[config.mk]
export PLATFORM = ihp-sg13g2
export DESIGN_NAME = pc_unit
export DESIGN_NICKNAME = d
export VERILOG_FILES = /design/src/rtl/pc_unit.sv
export SDC_FILE = /design/constraint.sdc
export NUM_CORES = 1
export LEC_CHECK = 0
export BUFFER_PORTS_ARGS = -buffer_cell sg13g2_buf_4
export CAP_MARGIN = 40
export CORE_AREA = 22 22 190 235
export CTS_BUF_LIST = sg13g2_buf_8 sg13g2_buf_16
export DETAILED_ROUTE_END_ITERATION = 10
export DIE_AREA = 0 0 212 257
export PLACE_DENSITY = 0.64
export SKIP_LAST_GASP = 1
export SLEW_MARGIN = 10
export SYNTH_ARGS = -nofsm -noshare
export SYNTH_HDL_FRONTEND = slang
export SYNTH_SLANG_ARGS = --single-unit
[constraint.sdc]
create_clock -name clk -period 3 [get_ports clk]
set_clock_uncertainty 0.1 [all_clocks]
set_input_delay 0.75 -clock clk [delete_from_list [all_inputs] [get_ports clk]]
set_output_delay 0.75 -clock clk [all_outputs]
set_load 0.02 [all_outputs]
[src/rtl/pc_unit.sv]
// Fetch-stage program counter: registered PC with fetch handshake, buffered branch
// redirects, exception/eret override and fetch-address fault detection.
module pc_unit #(
  parameter logic [31:0] RESET_PC   = 32'h0000_3000,
  parameter logic [31:0] EXC_VECTOR = 32'h0000_4180,
  parameter logic [31:0] IMEM_BASE  = 32'h0000_3000,
  parameter logic [31:0] IMEM_SIZE  = 32'h0000_4000,
  parameter bit          DELAY_SLOT = 1'b1
) (
  input  logic        clk,
  input  logic        reset,
  input  logic        stall,
  input  logic        req,
  input  logic        eret,
  input  logic [31:0] epc,
  input  logic        d_valid,
  input  logic [2:0]  jump_op,
  input  logic        zero,
  input  logic [31:0] offset,
  input  logic [25:0] instr_index,
  input  logic [31:0] reg_target,
  input  logic [31:0] direct_target,
  input  logic [31:0] pc_d,
  input  logic        if_ready,
  output logic        if_valid,
  output logic [31:0] pc,
  output logic        fetch_adel,
  output logic        flush_f,
  output logic        redirect_pending
);

  localparam logic [31:0] IMEM_END = IMEM_BASE + IMEM_SIZE;

  localparam logic [2:0] OP_SEQ    = 3'b000;
  localparam logic [2:0] OP_BEQ    = 3'b001;
  localparam logic [2:0] OP_BNE    = 3'b100;
  localparam logic [2:0] OP_J      = 3'b010;
  localparam logic [2:0] OP_JR     = 3'b011;
  localparam logic [2:0] OP_DIRECT = 3'b101;

  typedef enum logic {RUN, HOLD} state_t;

  state_t      state_reg;
  logic [31:0] pc_reg;
  logic [31:0] pend_pc_reg;

  logic [31:0] pc_seq;
  logic [31:0] branch_target;
  logic [31:0] jump_target;
  logic [31:0] target;
  logic        taken;
  logic        adv;

  assign pc_seq        = pc_reg + 32'd4;
  assign branch_target = pc_d + 32'd4 + {offset[29:0], 2'b00};
  assign jump_target   = {pc_d[31:28], instr_index, 2'b00};

  // Resolve whether the D-stage instruction redirects fetch, and where to.
  always_comb begin
    taken  = 1'b0;
    target = pc_seq;
    unique case (jump_op)
      OP_BEQ: begin
        taken  = zero;
        target = branch_target;
      end
      OP_BNE: begin
        taken  = !zero;
        target = branch_target;
      end
      OP_J: begin
        taken  = 1'b1;
        target = jump_target;
      end
      OP_JR: begin
        taken  = 1'b1;
        target = reg_target;
      end
      OP_DIRECT: begin
        taken  = 1'b1;
        target = direct_target;
      end
      OP_SEQ: begin
        taken  = 1'b0;
        target = pc_seq;
      end
      default: begin
        taken  = 1'b0;
        target = pc_seq;
      end
    endcase
    taken = taken & d_valid;
  end

  // A faulting fetch never goes to memory, so it completes without if_ready.
  assign fetch_adel = (pc_reg[1:0] != 2'b00) | (pc_reg < IMEM_BASE) | (pc_reg >= IMEM_END);
  assign if_valid   = !reset & !fetch_adel;
  assign adv        = !stall & (if_ready | fetch_adel);

  assign pc               = pc_reg;
  assign flush_f          = !DELAY_SLOT & taken;
  assign redirect_pending = (state_reg == HOLD);

  always_ff @(posedge clk or posedge reset) begin
    if (reset) begin
      pc_reg      <= RESET_PC;
      state_reg   <= RUN;
      pend_pc_reg <= '0;
    end else if (req) begin
      pc_reg    <= EXC_VECTOR;
      state_reg <= RUN;
    end else if (eret) begin
      pc_reg    <= epc;
      state_reg <= RUN;
    end else if (!DELAY_SLOT) begin
      // Without a delay slot the F instruction is squashed, so redirect at once.
      state_reg <= RUN;
      if (taken) begin
        pc_reg <= target;
      end else if (adv) begin
        pc_reg <= pc_seq;
      end
    end else if (state_reg == HOLD) begin
      // Delay-slot fetch still outstanding; a second taken branch is ignored.
      if (adv) begin
        pc_reg    <= pend_pc_reg;
        state_reg <= RUN;
      end
    end else if (taken) begin
      if (adv) begin
        pc_reg <= target;
      end else begin
        pend_pc_reg <= target;
        state_reg   <= HOLD;
      end
    end else if (adv) begin
      pc_reg <= pc_seq;
    end
  end

endmodule

# Word level (Yosys, flattened, before mapping)
# Index checks and enable logic that the tools add are counted.
[totals]
wordCells = 46
regBits = 65
[classes]
order_cmp = 2
n_reduce_logical = 9
eq_ne = 5
n_addsub = 3
n_bitwise = 10
n_mux = 14
[op_table]
columns = ["operator", "count"]
rows = [
  ["two-way mux 32 bit", 7],
  ["case mux 32 bit (4 select lines)", 1],
  ["adder 32 x 3 -> 32 bit (second input constant)", 2],
  ["adder 32 bit", 1],
  ["greater-or-equal comparator 32 x 15 -> 1 bit (second input constant)", 1],
  ["less-than comparator 32 x 14 -> 1 bit (second input constant)", 1],
  ["equality test 3 x 2 -> 1 bit (second input constant)", 2],
  ["equality test 3 bit (second input constant)", 2],
  ["two-way mux 1 bit", 5],
  ["AND reduction 5 bit", 1],
  ["zero test 1 bit", 4],
  ["inverter 1 bit", 4],
  ["bitwise AND 1 bit", 3],
  ["equality test 3 x 1 -> 1 bit (second input constant)", 1],
  ["bitwise OR 1 bit", 3],
  ["case mux 1 bit (3 select lines)", 1],
  ["nonzero test 3 bit", 1],
  ["OR reduction 3 bit", 1],
  ["nonzero test 2 bit", 1],
  ["OR reduction 2 bit", 1],
]

# Logic depth before layout (Yosys ltp)
# Gate-level depths: netlist of the first run.
[logic_depth]
depth_word = 10
ltp_mapped = 15
mapped_depth_nobuf = 11

# Worst setup path after synthesis of the first run
# OpenSTA, ideal clock, no wires.
[synth_timing]
kind = "input port to flip-flop"
start = "input offset[11]"
end = "register pc_reg[31], in the netlist pc[31]"
arrival_ps = 2463
n_path_buf = 1
path_slack_ps = 320
setup_time_ps = 117
path_stages = 12
t_required_ps = 2783
cell_sequence = "xor2_1 mux2_1 a21oi_1 nand4_1 o21ai_1 a221oi_1 buf_4 o21ai_1 mux2_1 a221oi_1 o21ai_1 and2_1"
[synth_via]
elab_chain_len = 7
[synth_lines]
columns = ["item", "line_no", "rtl"]
rows = [
  ["start, declared", "19", "input logic [31:0] offset,"],
  ["adder 32 bit", "55", "assign branch_target = pc_d + 32'd4 + {offset[29:0], 2'b00};"],
  ["case mux 32 bit (4 select lines)", "62", "unique case (jump_op)"],
  ["two-way mux 32 bit", "130", "if (adv) begin"],
  ["two-way mux 32 bit", "129", "end else if (taken) begin"],
  ["two-way mux 32 bit", "123", "end else if (state_reg == HOLD) begin"],
  ["two-way mux 32 bit", "112", "end else if (eret) begin"],
  ["two-way mux 32 bit", "109", "end else if (req) begin"],
  ["end signal, assigned", "113", "pc_reg <= epc;"],
  ["end signal, assigned", "126", "pc_reg <= pend_pc_reg;"],
  ["end signal, assigned", "131", "pc_reg <= target;"],
  ["end, declared", "44", "logic [31:0] pc_reg;"],
]
# Every way passes these cells. The select of a mux whose other input is x is not followed.
# A chain may end at the register's enable or synchronous reset.

# Final worst setup path of the first run
[layout_timing]
start = "input offset[1]"
end = "register pc_reg[27], in the netlist pc[27]"
# Same word-level chain as after synthesis.

==> results.txt, run 1 <==
outcome - finished with violations
failing checks - fanout limit
Final period util - 91.6%
H-tree level count - 4
post-detail-place hpwl - 35900 um
Syn Std Cell Area - 13900 um^2
Port Buffer Count - 229
worst slack, placed - 0.00856 ns
Via Count - 8796
Crit Path Category - input pin to flip-flop
via/cell ratio - 6.36
DP Area - 17200 um^2
drt drc - 0
RSZ-0062 raised after global routing - no
worst slew pin tran - 0.418 ns
# setup viols final - 0
Power per Cell Area - 196 nW/um^2
area leader, netlist - dfrbpq_1
Bufs and invs on worst path - 1
drt first pass iters - 4
CP Max Fanout - 4
final core utilization - 50.8%
Yosys reg bits - 65
final hold slack - 0.202 ns
Slew HR - 83.3%
Syn Inst Count - 1121
die width - 212 um
crit-path cells - buf_4 > or2_1 > a221oi_1 > nor3_1 > nor4_1 > o21ai_1 > a221oi_1 > o21ai_1 > xnor2_1 > a221oi_1 > o21ai_1 > a21o_1
Tapcells - 0
flop2flop setup slack - 0.48 ns
Fillers - 2167
Setup crit end - pc[27]
critical path depth - 12
fmax - 364 MHz
final net count - 1566
routed len/inst - 30.2 um
largest cells by area after synthesis - dfrbpq_1 (23%), mux2_1 (7.7%), o21ai_1 (6.5%)
CTS max path bufs - 2
critical path launch point - offset[1]
Num CTS Buffers - 17
initial antenna violation count - 0
GRT Total Usage - 10.2%
Worst EP arrival - 2.82 ns
hold_buf cts - 0
Final Hold Vio Count - 0
area delta synth->final - 29.4%
Reg clk slew, reported paths - 0.03 ns
Leakage Power - 1200 nW
worst endpoint required time - 3.07 ns
CP startpoint kind - input pin
Ys Warns - 1
Crit. End Element - flip-flop
full die area - 54500 um^2
Gates resized, CTS repair - 0
max-fanout violation count - 1
post-synthesis cell type count - 34
most instantiated cells after synthesis - nor2_1 (104), o21ai_1 (100), nand2_1 (94)
Design Area, Final - 18000 um^2
Final min period - 2.75 ns
TNS Setup - 0 ns
cell row count - 56
worst flop-to-flop path startpoint - pc[4]
vias in the first global route - 8862
most common cell in the netlist - nor2_1
Top Ports - 233
DRC marker count from the first detailed-route iteration - 609
Slew Limit Fails - 0
grt ovf - 0
CTS tree - done
gpl congestion - 0.586
clock root buffer - buf_8
total power - 3.53 mW
antenna diode count - 0
Finished Layout Cells - 1382
Top FF cell, synth - dfrbpq_1
worst skew pair latency - 0.30 ns
Largest stage delay, worst path - 0.35 ns
DIE HEIGHT - 257 um
Post-DRT Antenna Nets - 0
core area - 35500 um^2
global-route wire length before repair - 62200 um
worst vdd ir - 6.07 mV
register area share after synthesis - 22.9%
max cap viols - 0
critical-path cell with the highest stage delay - a221oi_1
hold_sp - pend_pc_reg[3]
Worst Slack Setup Final - 0.251 ns
WL final - 41800 um
delay-heaviest family, CP - compound AO/OA/AOI/OAI gates
initial core utilization - 39.2%
share of the synthesized area in the top cell type - 22.9%
Setup Fix Bufs, Post-CTS - 0
share of cells above drive strength 1 - 18.6%
largest net degree at the start of global routing - 17
Avg Synthesized Cell Area - 12.4 um^2
Synth Net Count - 1318
Worst Reg2Reg Path Length in Cells - 11
Num Clock Sinks - 65
Worst R2R End - pc[30]
worst hold path class - flip-flop to flip-flop
Placed Instances - 1350
## metal layers
| metal | wire length [um] | up-vias | part of all wire (%) | GRT usage [%] |
|---|---|---|---|---|
| Metal5 | 7 | - | 0.017 | 0 |
| Metal4 | 1700 | 2 | 4.1 | 0.346 |
| Metal3 | 19400 | 232 | 46 | 16.4 |
| Metal1 | - | 4515 | - | - |
| Metal2 | 20700 | 4047 | 50 | 24.9 |
## power breakdown
group,internal [mW],total [mW],switching (mW)
Sequential,1.37,1.45,0.0788
Combinational,0.452,0.930,0.477
Clock,0.812,1.15,0.335
## area by class of cell
type / instances / area, um^2 / area share [%]
Clock inverter: 15 / 81.6 / 0.454
Tie cell: 1 / 7.26 / 0.0403
Sequential cell: 65 / 3180 / 17.7
Multi-Input combinational cell: 911 / 9670 / 53.7
Clock buffer: 17 / 749 / 4.16
Inverter: 40 / 218 / 1.21
Timing Repair Buffer: 333 / 4090 / 22.7
## cell families (layout without fill, tap and decap cells)
logic type / Yosys count / in the layout / share of synthesized area (%)
muxes: 59 / 59 / 7.69
AOI/OAI and AO/OA: 326 / 326 / 24.7
and+or+nand+nor: 423 / 423 / 26.4
other: 1 / 1 / 0.0522
DFF: 65 / 65 / 22.9
xor gates and xnor gates: 103 / 103 / 10.7
buffers and inverters: 144 / 405 / 7.55
## placed cells by master (no fill, tap or decap), drive strengths merged
cell	n
nor3	45
nor4	14
nor2	105
mux2	59
nor2b	26
or2	18
or4	2
nand4	7
tielo	1
nand3b	3
and4	7
nand2b	26
a22oi	59
a21o	31
and2	32
a221oi	48
inv	55
xor2	42
or3	2
buf	350
dfrbpq	65
nand3	29
a21oi	88
o21ai	100
xnor2	61
nand2	95
and3	12
## worst register-to-register path: stages, from the launching register on
cell      delay (ns)
dfrbpq_1        0.25
and4_1          0.24
nand4_1         0.23
nor4_2          0.29
and4_1          0.31
and2_1          0.20
xor2_1          0.11
a221oi_1        0.19
o21ai_1         0.09
nor4_2          0.21
nand2b_1        0.12
a22oi_1         0.05
## worst min path at each step
| stage | endpoint | slack, ns | cells after the start |
|---|---|---|---|
| 5_1_grt | pend_pc_reg[31] | 0.22 | 2 |
| 3_5_place_dp | pend_pc_reg[20] | 0.19 | 2 |
| 2_1_floorplan | pend_pc_reg[28] | 0.17 | 2 |
| 6_report | pend_pc_reg[3] | 0.20 | 2 |
| 3_3_place_gp | pend_pc_reg[18] | 0.19 | 2 |
| 4_1_cts | pend_pc_reg[3] | 0.20 | 2 |
Note: power is estimated with default switching activity, not from simulation.
==> inputs of run 2 (changes only) <==
- CORE_AREA: 22 22 190 235 -> 22 22 164 203
- DIE_AREA: 0 0 212 257 -> 0 0 186 225
- PLACE_DENSITY: 0.64 -> 0.87
==> run 2 against run 1 <==
The flow still finishes with violations (fanout limit); cell count fell by 0.14%; wire length fell by 3.8%; critical path depth unchanged; worst hold slack better by 0.0018 ns; via count grew 3.5%; die area shrank 23%; critical endpoint is now pend_pc_reg[19].
==> results.txt, run 2 (synthesis gave the netlist of run 1 again) <==
DRC marker count from the first detailed-route iteration - 678 (+11%)
Slew Limit Fails - 0 (unchanged)
worst slew pin tran - 0.458 ns (+0.0399 ns)
share of cells above drive strength 1 - 18.3% (-0.34 points)
max-fanout violation count - 1 (unchanged)
H-tree level count - 4 (unchanged)
Worst EP arrival - 2.72 ns (-0.10 ns)
failing checks - fanout limit
max cap viols - 0 (unchanged)
clock network power share - 32.4% (about the same)
Final period util - 88.6% (-3.0 points)
Port Buffer Count - 229 (unchanged)
sw frac - 25.3% (about the same)
hold_buf cts - 0 (unchanged)
GRT Total Usage - 12.8% (+2.6 points)
# setup viols final - 0 (unchanged)
Gates resized, CTS repair - 0 (unchanged)
CP Max Fanout - 7 (+3)
die width - 186 um (-12%)
grt ovf - 0 (unchanged)
drt drc - 0 (unchanged)
Final Hold Vio Count - 0 (unchanged)
most common cell after layout, fill and taps aside - buf_4
worst hold path class - flip-flop to flip-flop
Comb power frac - 26.4% (about the same)
cell row count - 47 (-16%)
RSZ-0062 raised after global routing - no
P_sw - 890 uW (-0.11%)
worst skew pair latency - 0.29 ns (about the same)
initial core utilization - 55.3% (+16 points)
Power per Cell Area - 196 nW/um^2 (about the same)
Tapcells - 0 (unchanged)
CP startpoint kind - input pin
TNS Setup - 0 ns (unchanged)
gpl congestion - 0.591 (+0.87%)
via/cell ratio - 6.60 (+3.7%)
final net count - 1564 (-0.13%)
initial antenna violation count - 0 (unchanged)
worst endpoint required time - 3.06 ns (about the same)
Slew HR - 81.7% (-1.6 points)
Num CTS Buffers - 17 (unchanged)
outcome - finished with violations
vias in the first global route - 8810 (-0.59%)
clock root buffer - buf_8
area delta synth->final - 29.2%
Reg clk slew, reported paths - 0.03 ns (about the same)
final core utilization - 71.5% (+21 points)
CTS tree - done
global-route wire length before repair - 60700 um (-2.5%)
Post-DRT Antenna Nets - 0 (unchanged)
full die area - 41900 um^2 (-23%)
Crit Path Category - input pin to flip-flop
Num Clock Sinks - 65 (unchanged)
Top Ports - 233 (unchanged)
Internal - 2.63 mW (about the same)
antenna diode count - 0 (unchanged)
fmax - 376 MHz (+3.4%)
worst vdd ir - 5.00 mV (-18%)
part of the power in registers - 41.2% (about the same)
core area - 25200 um^2 (-29%)
total power - 3.52 mW (about the same)
Leakage Power - 579 nW (-52%)
post-detail-place hpwl - 33900 um (-5.5%)
DIE HEIGHT - 225 um (-12%)
drt first pass iters - 6 (+2)
Final min period - 2.66 ns (-0.0905 ns)
WL final - 40200 um (-3.8%)
Via Count - 9105 (+3.5%)
Setup Fix Bufs, Post-CTS - 0 (unchanged)
commonest cells after routing, fill and taps aside - buf_4 (229), nor2_1 (104), buf_1 (102)
CTS max path bufs - 2 (unchanged)
routed len/inst - 29.1 um (-3.7%)
largest net degree at the start of global routing - 17 (unchanged)
Crit. End Element - flip-flop
run 2: cell count changes in the layout (fill, tap and decap cells not counted):
cell	before	now
buf_2	5	0
buf_1	99	102
run 2: final timing paths:
path	slack [ns]	end	startpoint	cells after the start
max	0.34	pend_pc_reg[19]	offset[6]	12
min	0.20	pend_pc_reg[3]	pend_pc_reg[3]	2
min in group asynchronous	0.68	pend_pc_reg[11]	reset	2
max reg2reg	0.46	pc[30]	pc[2]	11
max in group asynchronous	1.43	pend_pc_reg[27]	reset	5
min reg2reg	0.20	pend_pc_reg[3]	pend_pc_reg[3]	2
run 2: power groups by stage:
stage          Combinational (mW)  Clock [mW]  Sequential (mW)
2_1_floorplan               0.567           0             1.44
3_3_place_gp                0.886           0             1.45
3_5_place_dp                0.913           0             1.46
4_1_cts                     0.921        1.15             1.45
5_1_grt                      1.01        1.18             1.46
6_report                    0.931        1.14             1.45
run 2: layer usage:
layer	global-route usage (%)	routed length, um	up-vias
Metal4	0.393	2680	16
Metal2	32.0	19500	4161
Metal5	0	90	-
Metal3	19.9	17900	418
Metal1	-	-	4510
run 2: metrics by stage:
stage          std cells  setup slack, ns  instance area (um^2)  hold slack, ns
6_report            1380            0.342                 18000           0.204
3_3_place_gp        1348            0.126                 17100           0.188
5_1_grt             1380            0.177                 18000           0.221
2_1_floorplan       1121            0.320                 13900           0.169
3_5_place_dp        1348           0.0957                 17100           0.194
4_1_cts             1380            0.404                 18000           0.203
run 2: worst max-delay path: stages:
cell	delay, ns
buf_4	0.08
xor2_1	0.17
and2_1	0.13
a221oi_1	0.24
nor4_2	0.11
or2_1	0.14
a221oi_1	0.27
o21ai_1	0.13
a21oi_1	0.13
mux2_1	0.19
a221oi_1	0.25
a21oi_1	0.13
run 2: final cells by class:
type                            instances  area [um^2]
Clock inverter                         15         81.6
Fill cell                            1254         7180
Inverter                               40          218
Sequential cell                        65         3180
Multi-Input combinational cell        911         9670
Tie cell                                1         7.26
Timing Repair Buffer                  331         4060
Clock buffer                           17          749
